[src/rtl/usb3_endp_mux.sv]
// Endpoint buffer router between the USB3 link layer and NUM_EP endpoint buffers.
// Adds per-endpoint halt/sequence state and a commit/arm handshake FSM with timeout.
module usb3_endp_mux #(
  parameter int          NUM_EP      = 4,
  parameter int          ADDR_W      = 9,
  parameter int          DATA_W      = 32,
  parameter int          LEN_W       = 11,
  parameter logic [15:0] EP_IN_MASK  = 16'h0005,
  parameter logic [15:0] EP_OUT_MASK = 16'h0003,
  parameter logic [31:0] EP_MODES    = 32'h0000_00A0,
  parameter int          TIMEOUT_CYC = 1024
) (
  input  logic                       local_clk,
  input  logic                       reset,
  input  logic [3:0]                 sel_endp,
  input  logic [ADDR_W-1:0]          buf_in_addr,
  input  logic [DATA_W-1:0]          buf_in_data,
  input  logic                       buf_in_wren,
  input  logic                       buf_in_commit,
  input  logic [LEN_W-1:0]           buf_in_commit_len,
  output logic                       buf_in_ready,
  output logic                       buf_in_commit_ack,
  input  logic [ADDR_W-1:0]          buf_out_addr,
  input  logic                       buf_out_arm,
  output logic [DATA_W-1:0]          buf_out_q,
  output logic [LEN_W-1:0]           buf_out_len,
  output logic                       buf_out_hasdata,
  output logic                       buf_out_arm_ack,
  output logic [1:0]                 endp_mode,
  output logic [4:0]                 endp_seq,
  output logic                       endp_halted,
  output logic [NUM_EP*ADDR_W-1:0]   ep_in_addr,
  output logic [NUM_EP*DATA_W-1:0]   ep_in_data,
  output logic [NUM_EP-1:0]          ep_in_wren,
  output logic [NUM_EP-1:0]          ep_in_commit,
  output logic [NUM_EP*LEN_W-1:0]    ep_in_commit_len,
  input  logic [NUM_EP-1:0]          ep_in_ready,
  input  logic [NUM_EP-1:0]          ep_in_commit_ack,
  output logic [NUM_EP*ADDR_W-1:0]   ep_out_addr,
  output logic [NUM_EP-1:0]          ep_out_arm,
  input  logic [NUM_EP*DATA_W-1:0]   ep_out_q,
  input  logic [NUM_EP*LEN_W-1:0]    ep_out_len,
  input  logic [NUM_EP-1:0]          ep_out_hasdata,
  input  logic [NUM_EP-1:0]          ep_out_arm_ack,
  input  logic [NUM_EP-1:0]          halt_set,
  input  logic [NUM_EP-1:0]          halt_clr,
  input  logic [NUM_EP-1:0]          seq_clr,
  output logic                       err_undefined,
  output logic                       err_timeout
);

  localparam int             CNT_W    = (TIMEOUT_CYC > 2) ? $clog2(TIMEOUT_CYC) : 1;
  localparam logic [CNT_W-1:0] CNT_LAST = CNT_W'(TIMEOUT_CYC - 1);
  localparam logic [4:0]     NUM_EP_L = 5'(NUM_EP);

  typedef enum logic [1:0] {
    ST_IDLE     = 2'd0,
    ST_WAIT_IN  = 2'd1,
    ST_WAIT_OUT = 2'd2
  } state_t;

  state_t                   state_q, state_d;
  logic [3:0]               act_ep_q, act_ep_d;
  logic [LEN_W-1:0]         len_q, len_d;
  logic [CNT_W-1:0]         cnt_q, cnt_d;
  logic [NUM_EP-1:0]        halt_q, halt_d;
  logic [NUM_EP-1:0][4:0]   seq_q, seq_d;
  logic                     err_undef_q, err_undef_d;

  logic [3:0] eff_ep;
  logic       eff_valid;
  logic       in_ok, out_ok, halted_eff, ack_in, ack_out;
  logic       commit_go, arm_go, hs_done;

  // Routing is purely combinational so IDLE selection has zero latency;
  // reset forces everything quiet, including a pending ack.
  assign eff_ep    = (state_q == ST_IDLE) ? sel_endp : act_ep_q;
  assign eff_valid = !reset && ({1'b0, eff_ep} < NUM_EP_L);

  always_comb begin
    in_ok           = 1'b0;
    out_ok          = 1'b0;
    halted_eff      = 1'b0;
    ack_in          = 1'b0;
    ack_out         = 1'b0;
    buf_in_ready    = 1'b0;
    buf_out_q       = '0;
    buf_out_len     = '0;
    buf_out_hasdata = 1'b0;
    endp_mode       = 2'd0;
    endp_seq        = 5'd0;
    endp_halted     = 1'b0;
    for (int n = 0; n < NUM_EP; n++) begin
      if (eff_valid && eff_ep == 4'(n)) begin
        in_ok           = EP_IN_MASK[n];
        out_ok          = EP_OUT_MASK[n];
        halted_eff      = halt_q[n];
        ack_in          = ep_in_commit_ack[n];
        ack_out         = ep_out_arm_ack[n];
        buf_in_ready    = ep_in_ready[n] & ~halt_q[n];
        buf_out_q       = ep_out_q[n*DATA_W +: DATA_W];
        buf_out_len     = ep_out_len[n*LEN_W +: LEN_W];
        buf_out_hasdata = ep_out_hasdata[n] & ~halt_q[n];
        endp_mode       = EP_MODES[2*n +: 2];
        endp_seq        = seq_q[n];
        endp_halted     = halt_q[n];
      end
    end
  end

  // A simultaneous commit suppresses the arm entirely, including its error check.
  assign commit_go = (state_q == ST_IDLE) && buf_in_commit && in_ok && !halted_eff;
  assign arm_go    = (state_q == ST_IDLE) && buf_out_arm && !buf_in_commit && out_ok && !halted_eff;

  assign buf_in_commit_ack = (state_q == ST_WAIT_IN) && ack_in;
  assign buf_out_arm_ack   = (state_q == ST_WAIT_OUT) && ack_out;
  assign err_undefined     = err_undef_q;

  always_comb begin
    ep_in_addr       = '0;
    ep_in_data       = '0;
    ep_in_wren       = '0;
    ep_in_commit     = '0;
    ep_in_commit_len = '0;
    ep_out_addr      = '0;
    ep_out_arm       = '0;
    for (int n = 0; n < NUM_EP; n++) begin
      if (eff_valid && eff_ep == 4'(n)) begin
        if (EP_IN_MASK[n]) begin
          ep_in_addr[n*ADDR_W +: ADDR_W] = buf_in_addr;
          ep_in_data[n*DATA_W +: DATA_W] = buf_in_data;
          ep_in_wren[n]                  = buf_in_wren;
        end
        ep_in_commit[n] = commit_go;
        if (commit_go) begin
          ep_in_commit_len[n*LEN_W +: LEN_W] = buf_in_commit_len;
        end else if (state_q == ST_WAIT_IN) begin
          ep_in_commit_len[n*LEN_W +: LEN_W] = len_q;
        end
        if (EP_OUT_MASK[n]) begin
          ep_out_addr[n*ADDR_W +: ADDR_W] = buf_out_addr;
        end
        ep_out_arm[n] = arm_go;
      end
    end
  end

  always_comb begin
    state_d     = state_q;
    act_ep_d    = act_ep_q;
    len_d       = len_q;
    cnt_d       = cnt_q;
    err_timeout = 1'b0;
    hs_done     = 1'b0;
    unique case (state_q)
      ST_IDLE: begin
        if (commit_go) begin
          state_d  = ST_WAIT_IN;
          act_ep_d = sel_endp;
          len_d    = buf_in_commit_len;
          cnt_d    = '0;
        end else if (arm_go) begin
          state_d  = ST_WAIT_OUT;
          act_ep_d = sel_endp;
          cnt_d    = '0;
        end
      end
      ST_WAIT_IN, ST_WAIT_OUT: begin
        // An ack on the last allowed cycle still wins over the timeout.
        if ((state_q == ST_WAIT_IN) ? ack_in : ack_out) begin
          hs_done = 1'b1;
          state_d = ST_IDLE;
        end else if (cnt_q == CNT_LAST) begin
          err_timeout = !reset;
          state_d     = ST_IDLE;
        end else begin
          cnt_d = cnt_q + CNT_W'(1);
        end
      end
      default: state_d = ST_IDLE;
    endcase
  end

  always_comb begin
    halt_d = halt_q;
    seq_d  = seq_q;
    for (int n = 0; n < NUM_EP; n++) begin
      halt_d[n] = halt_set[n] | (halt_q[n] & ~halt_clr[n]);
      if (seq_clr[n]) begin
        seq_d[n] = 5'd0;
      end else if (hs_done && act_ep_q == 4'(n)) begin
        seq_d[n] = seq_q[n] + 5'd1;
      end
    end
    err_undef_d = (buf_in_wren && !in_ok)
                || ((state_q == ST_IDLE) && buf_in_commit && !in_ok)
                || ((state_q == ST_IDLE) && buf_out_arm && !buf_in_commit && !out_ok);
  end

  always_ff @(posedge local_clk) begin
    if (reset) begin
      state_q     <= ST_IDLE;
      act_ep_q    <= 4'd0;
      len_q       <= '0;
      cnt_q       <= '0;
      halt_q      <= '0;
      seq_q       <= '0;
      err_undef_q <= 1'b0;
    end else begin
      state_q     <= state_d;
      act_ep_q    <= act_ep_d;
      len_q       <= len_d;
      cnt_q       <= cnt_d;
      halt_q      <= halt_d;
      seq_q       <= seq_d;
      err_undef_q <= err_undef_d;
    end
  end

endmodule

[config.mk]
export PLATFORM = ihp-sg13g2
export DESIGN_NAME = usb3_endp_mux
export DESIGN_NICKNAME = d
export VERILOG_FILES = /design/src/rtl/usb3_endp_mux.sv
export SDC_FILE = /design/constraint.sdc
export NUM_CORES = 1
export LEC_CHECK = 0
export ABC_AREA = 1
export BUFFER_PORTS_ARGS = -buffer_cell sg13g2_buf_2
export CAP_MARGIN = 20
export CORE_AREA = 20 20 180 183
export DETAILED_ROUTE_END_ITERATION = 6
export DIE_AREA = 0 0 200 203
export GPL_TIMING_DRIVEN = 0
export PLACE_DENSITY_LB_ADDON = 0.2
export SYNTH_ARGS = -nofsm -noshare
export SYNTH_HDL_FRONTEND = slang
export SYNTH_SLANG_ARGS = --single-unit
export TNS_END_PERCENT = 30
[constraint.sdc]
create_clock -name local_clk -period 1.9 [get_ports local_clk]
set_input_delay 0 -clock local_clk [delete_from_list [all_inputs] [get_ports local_clk]]
set_output_delay 0 -clock local_clk [all_outputs]
set_load 0.01 [all_outputs]
# Word-level counts from Yosys, hierarchy flattened
# Cells that the tools add are included.
[word_totals]
out_inout_bits = 313
inputBits = 270
word_cells = 177
reg_bits = 52
[op_classes]
n_lt_le_gt_ge = 1
eq_ne = 13
n_reduce_logical = 42
n_bitwise = 24
add_sub_neg = 5
n_mux = 82
[ops]
columns = ["op", "count"]
rows = [
  ["$mux 32", 6],
  ["$mux 11", 10],
  ["$mux 1", 43],
  ["$mux 10", 4],
  ["$mux 9", 4],
  ["$logic_and 1x1->1", 21],
  ["$add 5x1->5 const B", 4],
  ["$mux 5", 4],
  ["$pmux 10 s2", 1],
  ["$eq 4x2->1 const B", 4],
  ["$and 1x1->1", 12],
  ["$mux 2", 6],
  ["$mux 4", 3],
  ["$add 10x1->10 const B", 1],
  ["$eq 10x10->1 const B", 1],
  ["$reduce_or 2->1", 5],
  ["$eq 4x1->1 const B", 2],
  ["$logic_not 4->1", 2],
  ["$not 1->1", 8],
  ["$ne 3x3->1 const B", 2],
  ["$reduce_and 2->1", 3],
  ["$logic_not 1->1", 5],
  ["$lt 4x3->1 const B", 1],
  ["$ne 2x2->1 const B", 2],
  ["8 further kinds", 13],
]

# Depth between registers and ports, before layout
# Gate-level depths: netlist (run 1).
[logic_depth]
depth_word = 14
mapped_depth = 19
depth_no_buf = 16

# Worst setup path after synthesis (run 1)
# No wires, ideal clock.
[synth_path]
path_kind = "reg2reg"
start = "register state_q[0]"
end = "register cnt_q[8]"
slack_ns = 0.318
required_ns = 1.779
synth_period_minus_slack_ns = 1.582
arrival_ns = 1.461
n_path_buf = 6
setup_ns = 0.121
stages_incl_launch_ff = 19
path_cell_list = "dfrbpq_1 -> nor2_2 -> buf_8 -> inv_4 -> nand2_2 -> nor2b_2 -> buf_8 -> nand2_2 -> nor2_2 -> buf_8 -> a22oi_1 -> and2_1 -> buf_2 -> o21ai_1 -> buf_2 -> nand3_1 -> buf_4 -> nand2_1 -> nor2b_1"
[synth_via]
elab_chain_len = 13
elab_cells_between_ends = 50
classes_between = "order compare (1); eq/ne (8); mux (23); reduce/logical (18)"
[synth_rtl]
columns = ["item", "line", "text"]
rows = [
  ["start, declared", "62", "state_t state_q, state_d;"],
  ["start signal, assigned", "210", "state_q <= state_d;"],
  ["$logic_not 2->1", "n/a", ""],
  ["$mux 4", "77", "assign eff_ep = (state_q == ST_IDLE) ? sel_endp : act_ep_q;"],
  ["$lt 4x3->1", "78", "assign eff_valid = !reset && ({1'b0, eff_ep} < NUM_EP_L);"],
  ["$logic_and 1x1->1", "78", ""],
  ["$logic_and 1x1->1", "94", "if (eff_valid && eff_ep == 4'(n)) begin"],
  ["$mux 1 (4 in a row)", "94", ""],
  ["$logic_and 1x1->1 (tied with other cells)", "112", "assign commit_go = (state_q == ST_IDLE) && buf_in_commit && in_ok && !halted_eff;"],
  ["$logic_and 1x1->1, on equally long branches", "112, 113", ""],
  ["$ne 3x3->1 (no source line) or $mux 10 (tied branches)", "n/a", ""],
  ["$reduce_and 4->1 (no source line) or $pmux 10 s2 (tied branches)", "n/a", ""],
  ["end signal, assigned", "213", "cnt_q <= cnt_d;"],
  ["end, declared", "65", "logic [CNT_W-1:0] cnt_q, cnt_d;"],
]
# Several ways; a longest one is shown, not always the timed one.
# A chain may end at the register's enable or synchronous reset.

# Worst setup path after layout (run 1)
# Same ends and word-level chain as after synthesis.

==> run metrics, run 1 <==
crit path cell chain=nor2_2 -> buf_8 -> inv_8 -> nand2_2 -> nor2b_2 -> buf_8 -> nand2_2 -> nor2_2 -> buf_8 -> a22oi_1 -> and2_2 -> buf_1 -> o21ai_1 -> buf_4 -> buf_8 -> nand3_1 -> buf_8 -> nand2_2 -> nor2b_2; Crit. End Element=register; Tightest Pin Transition=0.3213 ns; Core Area=0.02538 mm²; largest family of logic cells by synthesized area=simple AND/OR/NAND/NOR gates; commonest non-fill, non-tap cell in the layout=buf_2; Critical Path AT=1.90 ns; CTS clock-pin slew for the worst setup and hold paths=0.03 ns; outcome=finished clean; hold path endpoint=len_q[7]$_SDFFE_PP0P_; Multi-input gate area=roughly 0.005 mm²; startpoint types=register; Top delay family on crit path=buffers and inverters; Die Height=203 µm; largest net degree at the start of global routing=9; Syn Inst Count=901; Slowest cell on crit path=dfrbpq_2; Final Hold Slack=0.009664 ns; RR Startpoint=state_q[0]$_SDFFE_PP0P_; Setup Skew=0.006595 ns; reg2reg path depth=19; CTS tree=built; fraction of layout cells with a size suffix above 1=34.76%; Pwr Density=172.1 mW/mm²; fillers=1503; fmax=542.6 MHz; CTS Buffer Depth=2; clk sink count=52; Synth Register Bits=52; RR Endpoint=cnt_q[8]$_SDFFE_PP0P_; xor/xnor share of the synthesized area=0.3067%; first-pass GRT wire length=65960 µm; vias in the first global route=7753; Worst EP required=1.96 ns; DR WL/cell=just over 30 µm; CP Class=reg2reg; simple-gate share of the synthesized area=a little over a third; post-DP HPWL=approximately 44000 µm; sequential area share after synthesis=between 20% and 30%; CTS H-tree depth=3; Cell Area, Synth=0.009469 mm²; Routed WL=49740 µm; Worst Path Buf+Inv=8; RSZ-0062 raised after global routing=true; Ant. Diodes=0; Routed Antenna Nets=0; gr ovfl total=0; PortBufs=between 400 and 500; Cell variety after synth=28; routed via count=8479; post-layout minimum cycle time=1.843 ns; Final nets=around 1900; GPL Wtd Cong=0.6655; Tightest Hold Check Type=in2reg; Num CTS Buffers=9; P_leak=662.7 nW; HP Start=buf_in_commit_len[7]; reg2reg setup slack=0.06 ns; max-fanout violation count=0; CP max stage delay=roughly 0.19 ns; post-synthesis mux area share=0%; # rows=42; drt drc=0; Max-Cap Viols=0; Clock Root Buffer=buf_8; CP max FO=8; Post-Route Utilization=64.01%; CP most frequent cell=buf_8; Hold Crit Depth=3; P&R area growth vs syn=71.53%; die area=0.04060 mm²; Final Power=2.795 mW; fin. max-slew vios=0; syn avg cell area=10.51 µm²; Register Area=between 0.002 and 0.003 mm²; Rel. slew slack=87.19%; DR vias/cell=about 5.2; DR pass1 iterations=4; I/O pins=roughly 580; Finish-stage setup viols=0; synthesis warning total=1; crit share post-route=97.00%; Final Hold Vio Count=0; initial core utilization=37.32%; DIE WIDTH=200 µm; peak supply drop=10.29 mV; initial antenna violation count=0; compound-cell area share of the yosys netlist=17.63%; drt initial violations=660; Worst-Skew Late Latency=0.18 ns; GRT Overall Usage=around 15%; commonest non-fill, non-tap cells in the layout=buf_2 (491), buf_1 (202), nor2_1 (183), nand2_1 (126), a22oi_1 (111); n_taps=0
-- flip-flops by register name, summed over array words and instances, names as in the netlist --
signal / cells
seq_q: 20
err_undefined: 1
state_q: 2
halt_q: 4
act_ep_q: 4
len_q: 11
cnt_q: 10
-- through the flow --
| stage | cell area (µm²) | setup slack, ns | std cells | setup TNS, ns |
|---|---|---|---|---|
| after floorplan | 10610 | 0.3184 | 1058 | 0 |
| after global placement | 14910 | 0.09568 | 1532 | 0 |
| after detailed placement | 15250 | -0.4659 | 1579 | -34.73 |
| after CTS | 15740 | 0.01985 | 1610 | 0 |
| after global routing | 16240 | -0.05845 | 1640 | -0.2668 |
| final | 16240 | 0.05705 | 1640 | 0 |
-- worst min-delay path, stage by stage --
cell,delay (ns)
buf_2,0.06
nand2_1,0.04
a21oi_1,0.05
-- power by group --
part	switching (mW)	internal [mW]
Combinational	0.332	0.307
Sequential	0.00880	1.51
Clock	0.284	0.355
Total	0.625	2.17
-- area by class of cell --
cell class	count	area share (%)
sequential	52	15.71
timing repair buffer	573	32.99
buffer	157	7.819
clock inverter	4	0.1340
clock buffer	9	1.307
tie	159	7.105
inverter	96	3.340
multi-input combinational	590	31.60
-- how the worst max path moves through the flow --
stage	from	to	slack, ns	depth (start not counted)
floorplan	state_q[0]$_SDFFE_PP0P_	cnt_q[8]$_SDFFE_PP0P_	0.32	18
global placement	state_q[0]$_SDFFE_PP0P_	cnt_q[8]$_SDFFE_PP0P_	0.1	14
detailed placement	state_q[0]$_SDFFE_PP0P_	seq_q[19]$_SDFFE_PP0P_	-0.47	21
CTS	state_q[1]$_SDFFE_PP0P_	ep_in_commit_len[16]	0.02	17
global route	state_q[0]$_SDFFE_PP0P_	seq_q[19]$_SDFFE_PP0P_	-0.06	19
finish	state_q[0]$_SDFFE_PP0P_	cnt_q[8]$_SDFFE_PP0P_	0.06	19
-- cell usage after synthesis (all sizes together) --
cell type  instances  area (µm²)
tielo              1       7.258
nand2b            18       163.3
nor2b             23       223.2
nand3             24       217.7
nor3               7       63.50
nand3b             1       12.70
nand4             12       130.6
dfrbpq            52        2547
tiehi              1       7.258
nor4               1       10.89
and2               4       36.29
nand2            143        1085
a22oi            111        1204
nor2             194        1430
inv               96       531.6
buf              161        1301
a21oi             41       382.8
xnor2              2       29.03
o21ai              9       81.65
-- per-layer routing --
metal / GRT usage [%] / up-vias / wire length [µm]
Metal1: - / 4169 / -
Metal2: 36.38 / 3913 / 23970
Metal3: 24.01 / 391 / 22440
Metal4: 1.160 / 6 / 3285
Metal5: 0.03479 / - / 55
-- timing repair --
action                     CTS  global route
setup endpoints to repair  236           103
hold buffers                 8             4
hold endpoints to repair     8             4
pin swaps                    7            11
setup buffers               13            28
resized for setup           24            50
-- cell families (layout without fill, tap and decap cells) --
family,count (synthesis),count (layout)
AO/OA/AOI/OAI,161,161
other,2,159
AND/OR/NAND/NOR,427,427
buffers and inverters,257,839
XOR/XNOR,2,2
flip-flops,52,52
Power figures use the tool's default switching activity.
==> inputs of run 2 (changes only) <==
--- a/config.mk
+++ b/config.mk
@@ -13,6 +13,7 @@
 export DIE_AREA = 0 0 200 203
 export GPL_TIMING_DRIVEN = 0
 export PLACE_DENSITY_LB_ADDON = 0.2
+export RECOVER_POWER = 25
 export SYNTH_ARGS = -nofsm -noshare
 export SYNTH_HDL_FRONTEND = slang
 export SYNTH_SLANG_ARGS = --single-unit
==> run metrics, run 2 (synthesized netlist as in run 1, its figures left out) <==
CP max FO=8 (unchanged); P_leak=662.8 nW (about the same); drt initial violations=656 (-0.61%); Critical Path AT=1.90 ns (about the same); Largest regs=seq_q (20), len_q (11), cnt_q (10); drt drc=0 (unchanged); DIE WIDTH=200 µm (unchanged); crit path cell chain=nor2_2 -> buf_8 -> inv_8 -> nand2_2 -> nor2b_2 -> buf_8 -> nand2_2 -> nor2_2 -> buf_8 -> a22oi_1 -> and2_2 -> buf_1 -> o21ai_1 -> buf_4 -> buf_8 -> nand3_1 -> buf_8 -> nand2_2 -> nor2b_2; Final nets=1908 (unchanged); routed via count=8475 (-0.047%); setup slack after layout=0.05666 ns (-0.0003897 ns); fillers=1505 (+0.13%); CTS clock-pin slew for the worst setup and hold paths=0.03 ns (about the same); Final Cell Area=0.01623 mm² (about the same); CP max stage delay=0.19 ns (about the same); Post-Place Cell Area=0.01525 mm² (unchanged); PortBufs=474 (unchanged); clk sink count=52 (unchanged); initial core utilization=37.32% (unchanged); Fin Setup TNS=0 ns (unchanged); first-pass GRT wire length=65960 µm (unchanged); Clock Root Buffer=buf_8; CTS Buffer Depth=2 (unchanged); Crit. End Element=register; post-layout minimum cycle time=1.843 ns (+0.0003897 ns); Worst-Skew Late Latency=0.18 ns (about the same); Post-Route Utilization=63.97% (about the same); DRT Metal2 WL=23980 µm (about the same); RR Startpoint=state_q[0]$_SDFFE_PP0P_; Setup Skew=0.006596 ns (+0.0000008400 ns); CP most frequent cell=buf_8; GRT Overall Usage=15.07% (unchanged); max-fanout violation count=0 (unchanged); Metal3 Wirelength=22430 µm (about the same); Ant. Diodes=0 (unchanged); outcome=finished clean; commonest non-fill, non-tap cell in the layout=buf_2; startpoint types=register; fmax=542.5 MHz (about the same); crit share post-route=97.02% (about the same); DR vias/cell=5.168 (about the same); Num CTS Buffers=9 (unchanged); die area=0.04060 mm² (unchanged); fraction of layout cells with a size suffix above 1=34.63% (-0.12 points); Core Area=0.02538 mm² (unchanged); P&R area growth vs syn=71.43% (about the same); I/O pins=583 (unchanged); largest net degree at the start of global routing=9 (unchanged); vias in the first global route=7753 (unchanged); CP Class=reg2reg; fin. max-slew vios=0 (unchanged); DR WL/cell=30.33 µm (about the same); # rows=42 (unchanged); Final Hold Vio Count=0 (unchanged); initial antenna violation count=0 (unchanged); n_taps=0 (unchanged); DR pass1 iterations=4 (unchanged); max reg flops=20 (unchanged); RSZ-0062 raised after global routing=true; Rel. slew slack=87.20% (about the same); post-DP HPWL=43990 µm (unchanged); GPL Wtd Cong=0.6655 (unchanged); Tightest Hold Check Type=in2reg; gr ovfl total=0 (unchanged); Final Power=2.793 mW (about the same); worst setup path start=state_q[0]$_SDFFE_PP0P_; CTS H-tree depth=3 (unchanged); HP Start=buf_in_commit_len[7]; peak supply drop=10.31 mV (+0.14%); Tightest Pin Transition=0.3210 ns (-0.0002182 ns); Routed WL=49730 µm (about the same); Pwr Density=172.0 mW/mm² (about the same); Finish-stage setup viols=0 (unchanged); Die Height=203 µm (unchanged); dpl ws=-0.4659 ns (unchanged); CTS tree=built; commonest non-fill, non-tap cells in the layout=buf_2 (490), buf_1 (204), nor2_1 (183), nand2_1 (126), a22oi_1 (111); Routed Antenna Nets=0 (unchanged); Slowest cell on crit path=dfrbpq_2; Worst EP required=1.96 ns (about the same); Max-Cap Viols=0 (unchanged); Metal4 routed WL=3272 µm (-0.40%); most flop-heavy register=seq_q
run 2: changes by cell type in the layout (fill, tap and decap cells not counted):
cell and change:
buf_1 +2, buf_2 -1, buf_4 -1
run 2: stage by stage:
step           cells  hold WS, ns
2_1_floorplan   1058      0.07951
6_report        1640     0.009654
4_1_cts         1610    0.0004528
3_5_place_dp    1579       0.1768
3_3_place_gp    1532       0.1763
5_1_grt         1640     0.001451
run 2: what timing repair did:
action,4_1_cts,5_1_grt
pin swaps,7,11
hold buffers,8,4
resized for setup,24,50
endpoints found under the setup margin,236,103
setup buffers,13,28
endpoints found under the hold margin,8,4
run 2: final timing paths:
kind	end	slack (ns)	cells after the start
worst min-delay path	len_q[7]$_SDFFE_PP0P_	0.01	3
worst min register to register	act_ep_q[3]$_SDFFE_PP0P_	0.28	2
worst max register to register	cnt_q[8]$_SDFFE_PP0P_	0.06	19
worst max-delay path	cnt_q[8]$_SDFFE_PP0P_	0.06	19
run 2: final cells by class:
class / count / area (µm²) / share of cell area [%]
Timing Repair Buffer: 573 / 5356 / 32.99
Multi-Input combinational cell: 590 / 5133 / 31.62
Sequential cell: 52 / 2551 / 15.71
Buffer: 157 / 1263 / 7.779
Tie cell: 159 / 1154 / 7.109
Inverter: 96 / 542.5 / 3.342
Clock buffer: 9 / 212.3 / 1.308
Clock inverter: 4 / 21.77 / 0.1341
run 2: worst max-delay path, delay by kind of cell (launching register included):
kind            cells  cell delay [ns]
flops               1             0.19
compound gates      2             0.09
simple gates        9             0.71
buf+inv             8             0.72
run 2: power by group:
| group | switching [mW] | internal (mW) | total, mW |
|---|---|---|---|
| Combinational | 0.332 | 0.306 | 0.638 |
| Clock | 0.283 | 0.355 | 0.638 |
| Sequential | 0.00873 | 1.51 | 1.52 |
run 2: per-layer routing:
layer	vias up	GRT usage [%]	part of all wire [%]
Metal1	4169	-	-
Metal2	3909	36.38	48
Metal3	391	24.01	45
Metal4	6	1.160	6.6
Metal5	-	0.03479	0.11
==> inputs of run 3 (changes only) <==
--- a/config.mk
+++ b/config.mk
@@ -14,6 +14,7 @@
 export GPL_TIMING_DRIVEN = 0
 export PLACE_DENSITY_LB_ADDON = 0.2
 export RECOVER_POWER = 25
+export SETUP_SLACK_MARGIN = 0.3
 export SYNTH_ARGS = -nofsm -noshare
 export SYNTH_HDL_FRONTEND = slang
 export SYNTH_SLANG_ARGS = --single-unit
==> run metrics, run 3 (synthesized netlist as in run 1, its figures left out) <==
Core Area=0.02538 mm² (unchanged); reg2reg setup slack=-0.10 ns (-0.16 ns); Tightest Hold Check Type=in2reg; Pwr Density=159.6 mW/mm² (-7.2%); vias in the first global route=8083 (+4.3%); Clock Root Buffer=buf_8; Final Hold Vio Count=0 (unchanged); RSZ-0062 raised after global routing=true; max-fanout violation count=0 (unchanged); CTS tree=built; gr ovfl total=0 (unchanged); Routed WL=51610 µm (+3.8%); dpl ws=-0.4659 ns (unchanged); most flop-heavy register=seq_q; CP Class=reg2out; crit share post-route=105.7% (+8.7 points); Die Height=203 µm (unchanged); first-pass GRT wire length=69060 µm (+4.7%); switch share=22.58% (+0.25 points); setup slack after layout=-0.1085 ns (-0.1652 ns); initial core utilization=37.32% (unchanged); CTS Buffer Depth=2 (unchanged); PortBufs=474 (unchanged); GPL Wtd Cong=0.6655 (unchanged); dpl cells=1579 (unchanged); Final nets=1948 (+2.1%); Critical Path AT=2.01 ns (+0.11 ns); largest net degree at the start of global routing=9 (unchanged); Worst EP required=1.90 ns (-0.06 ns); CTS clock-pin slew for the worst setup and hold paths=0.03 ns (about the same); fmax=497.9 MHz (-8.2%); CTS H-tree depth=3 (unchanged); final non-filler cell total=1680 (+2.4%); die area=0.04060 mm² (unchanged); Num CTS Buffers=9 (unchanged); Comb pwr share=25.3% (+2.5 points); Reg power frac=52.5% (-1.8 points); fraction of layout cells with a size suffix above 1=40.54% (+5.9 points); P_leak=611.6 nW (-7.7%); DR pass1 iterations=5 (+1); post-layout minimum cycle time=2.009 ns (+0.1652 ns); peak supply drop=4.872 mV (-53%); Setup Skew=0.003399 ns (-0.003197 ns); failing checks=negative setup slack; Max-Cap Viols=0 (unchanged); DR WL/cell=30.72 µm (+1.3%); Rel. slew slack=86.81% (-0.39 points); outcome=complete, but fails checks; CP max FO=5 (-3); Finish-stage setup viols=62 (+62); Clock power frac=22.2% (-0.7 points); P&R area growth vs syn=91.11%; post-DP HPWL=43990 µm (unchanged); Ant. Diodes=0 (unchanged); I/O pins=583 (unchanged); # rows=42 (unchanged); net switching power=652.2 µW (+4.6%); worst setup path start=state_q[0]$_SDFFE_PP0P_; drt drc=0 (unchanged); routed via count=8780 (+3.6%); Pint=2.235 mW (+3.1%); n_taps=0 (unchanged); drt initial violations=688 (+4.9%); Routed Antenna Nets=0 (unchanged); GRT Overall Usage=15.72% (+0.64 points); max reg flops=20 (unchanged); commonest non-fill, non-tap cells in the layout=buf_2 (498), buf_1 (175), nor2_1 (161), nand2_1 (120), a22oi_1 (111); HP Start=halt_clr[0]; Largest regs=seq_q (20), len_q (11), cnt_q (10); clk sink count=52 (unchanged); RR Startpoint=state_q[0]$_SDFFE_PP0P_; commonest non-fill, non-tap cell in the layout=buf_2; initial antenna violation count=0 (unchanged); fin. max-slew vios=0 (unchanged); Crit. End Element=output pin; startpoint types=register; Final Hold Slack=0.01387 ns (+0.004213 ns); Tightest Pin Transition=0.3308 ns (+0.009790 ns); DIE WIDTH=200 µm (unchanged); Post-Route Utilization=71.31% (+7.3 points); Worst-Skew Late Latency=0.18 ns (about the same); DR vias/cell=5.226 (+1.1%)
run 3: changes by cell type in the layout (fill, tap and decap cells not counted), moves of 4 or more:
cell,delta
nor2_1,-22
nor2_2,+22
nand2_1,-6
buf_8,+33
a21oi_2,+13
buf_1,-29
buf_16,+20
buf_2,+8
buf_4,+8
a21oi_1,-13
nand2_2,+6
inv_1,-4
run 3: final cells by class:
cell class,instances,area (µm²)
timing repair buffer,609,6581
buffer,161,1702
sequential,52,2551
tie,159,1154
multi-input combinational,590,5303
clock buffer,9,212.3
inverter,96,571.5
clock inverter,4,21.77
fill,1313,7279
run 3: power by group through the flow:
stage	clock network [mW]	registers, mW	logic (mW)
after global routing	0.691	1.52	0.785
after floorplan	0	1.53	0.258
after detailed placement	0	1.53	0.562
after global placement	0	1.53	0.544
final	0.642	1.52	0.729
after CTS	0.652	1.52	0.658
run 3: layer usage:
layer / vias up / wire length [µm] / GRT usage, % / share of wire (%)
Metal1: 4255 / - / - / -
Metal2: 4054 / 24940 / 38.55 / 48
Metal3: 459 / 22690 / 24.39 / 44
Metal4: 12 / 3833 / 1.300 / 7.4
Metal5: - / 142 / 0.1217 / 0.28
run 3: final timing paths:
path | to | cells past startpoint
hold reg to reg | act_ep_q[3]$_SDFFE_PP0P_ | 2
hold / removal | halt_q[0]$_SDFF_PP0_ | 3
setup reg to reg | cnt_q[8]$_SDFFE_PP0P_ | 22
setup / recovery | endp_mode[1] | 25
run 3: timing repair:
| item | in CTS | in global routing |
|---|---|---|
| resized for setup | 214 | 66 |
| hold endpoints to repair | 9 | 3 |
| pin swaps | 54 | 59 |
| setup buffers | 65 | 11 |
| hold buffers | 9 | 3 |
| setup endpoints to repair | 251 | 238 |
run 3: metrics by stage:
step	TNS (ns)	instance area (µm²)	power [mW]
after global routing	-12.80	18100	2.994
after floorplan	0	10610	1.786
after global placement	0	14910	2.074
after CTS	-0.2750	17550	2.827
final	-2.292	18100	2.888
after detailed placement	-34.73	15250	2.093
run 3: worst max-delay path: stages, from the launching register on:
cell and delay (ns):
dfrbpq_2 0.19, nor2_2 0.07, buf_8 0.08, buf_16 0.07, nand2_1 0.07, nand2_2 0.05
nor2b_2 0.04, buf_8 0.08, buf_16 0.07, nand2_2 0.03, buf_1 0.07, buf_1 0.06
buf_1 0.06, buf_1 0.07, buf_1 0.08, buf_1 0.08, buf_1 0.07, buf_1 0.07
buf_1 0.07, buf_1 0.06, buf_1 0.07, buf_1 0.06, buf_1 0.07, buf_2 0.08
inv_2 0.03, buf_8 0.07
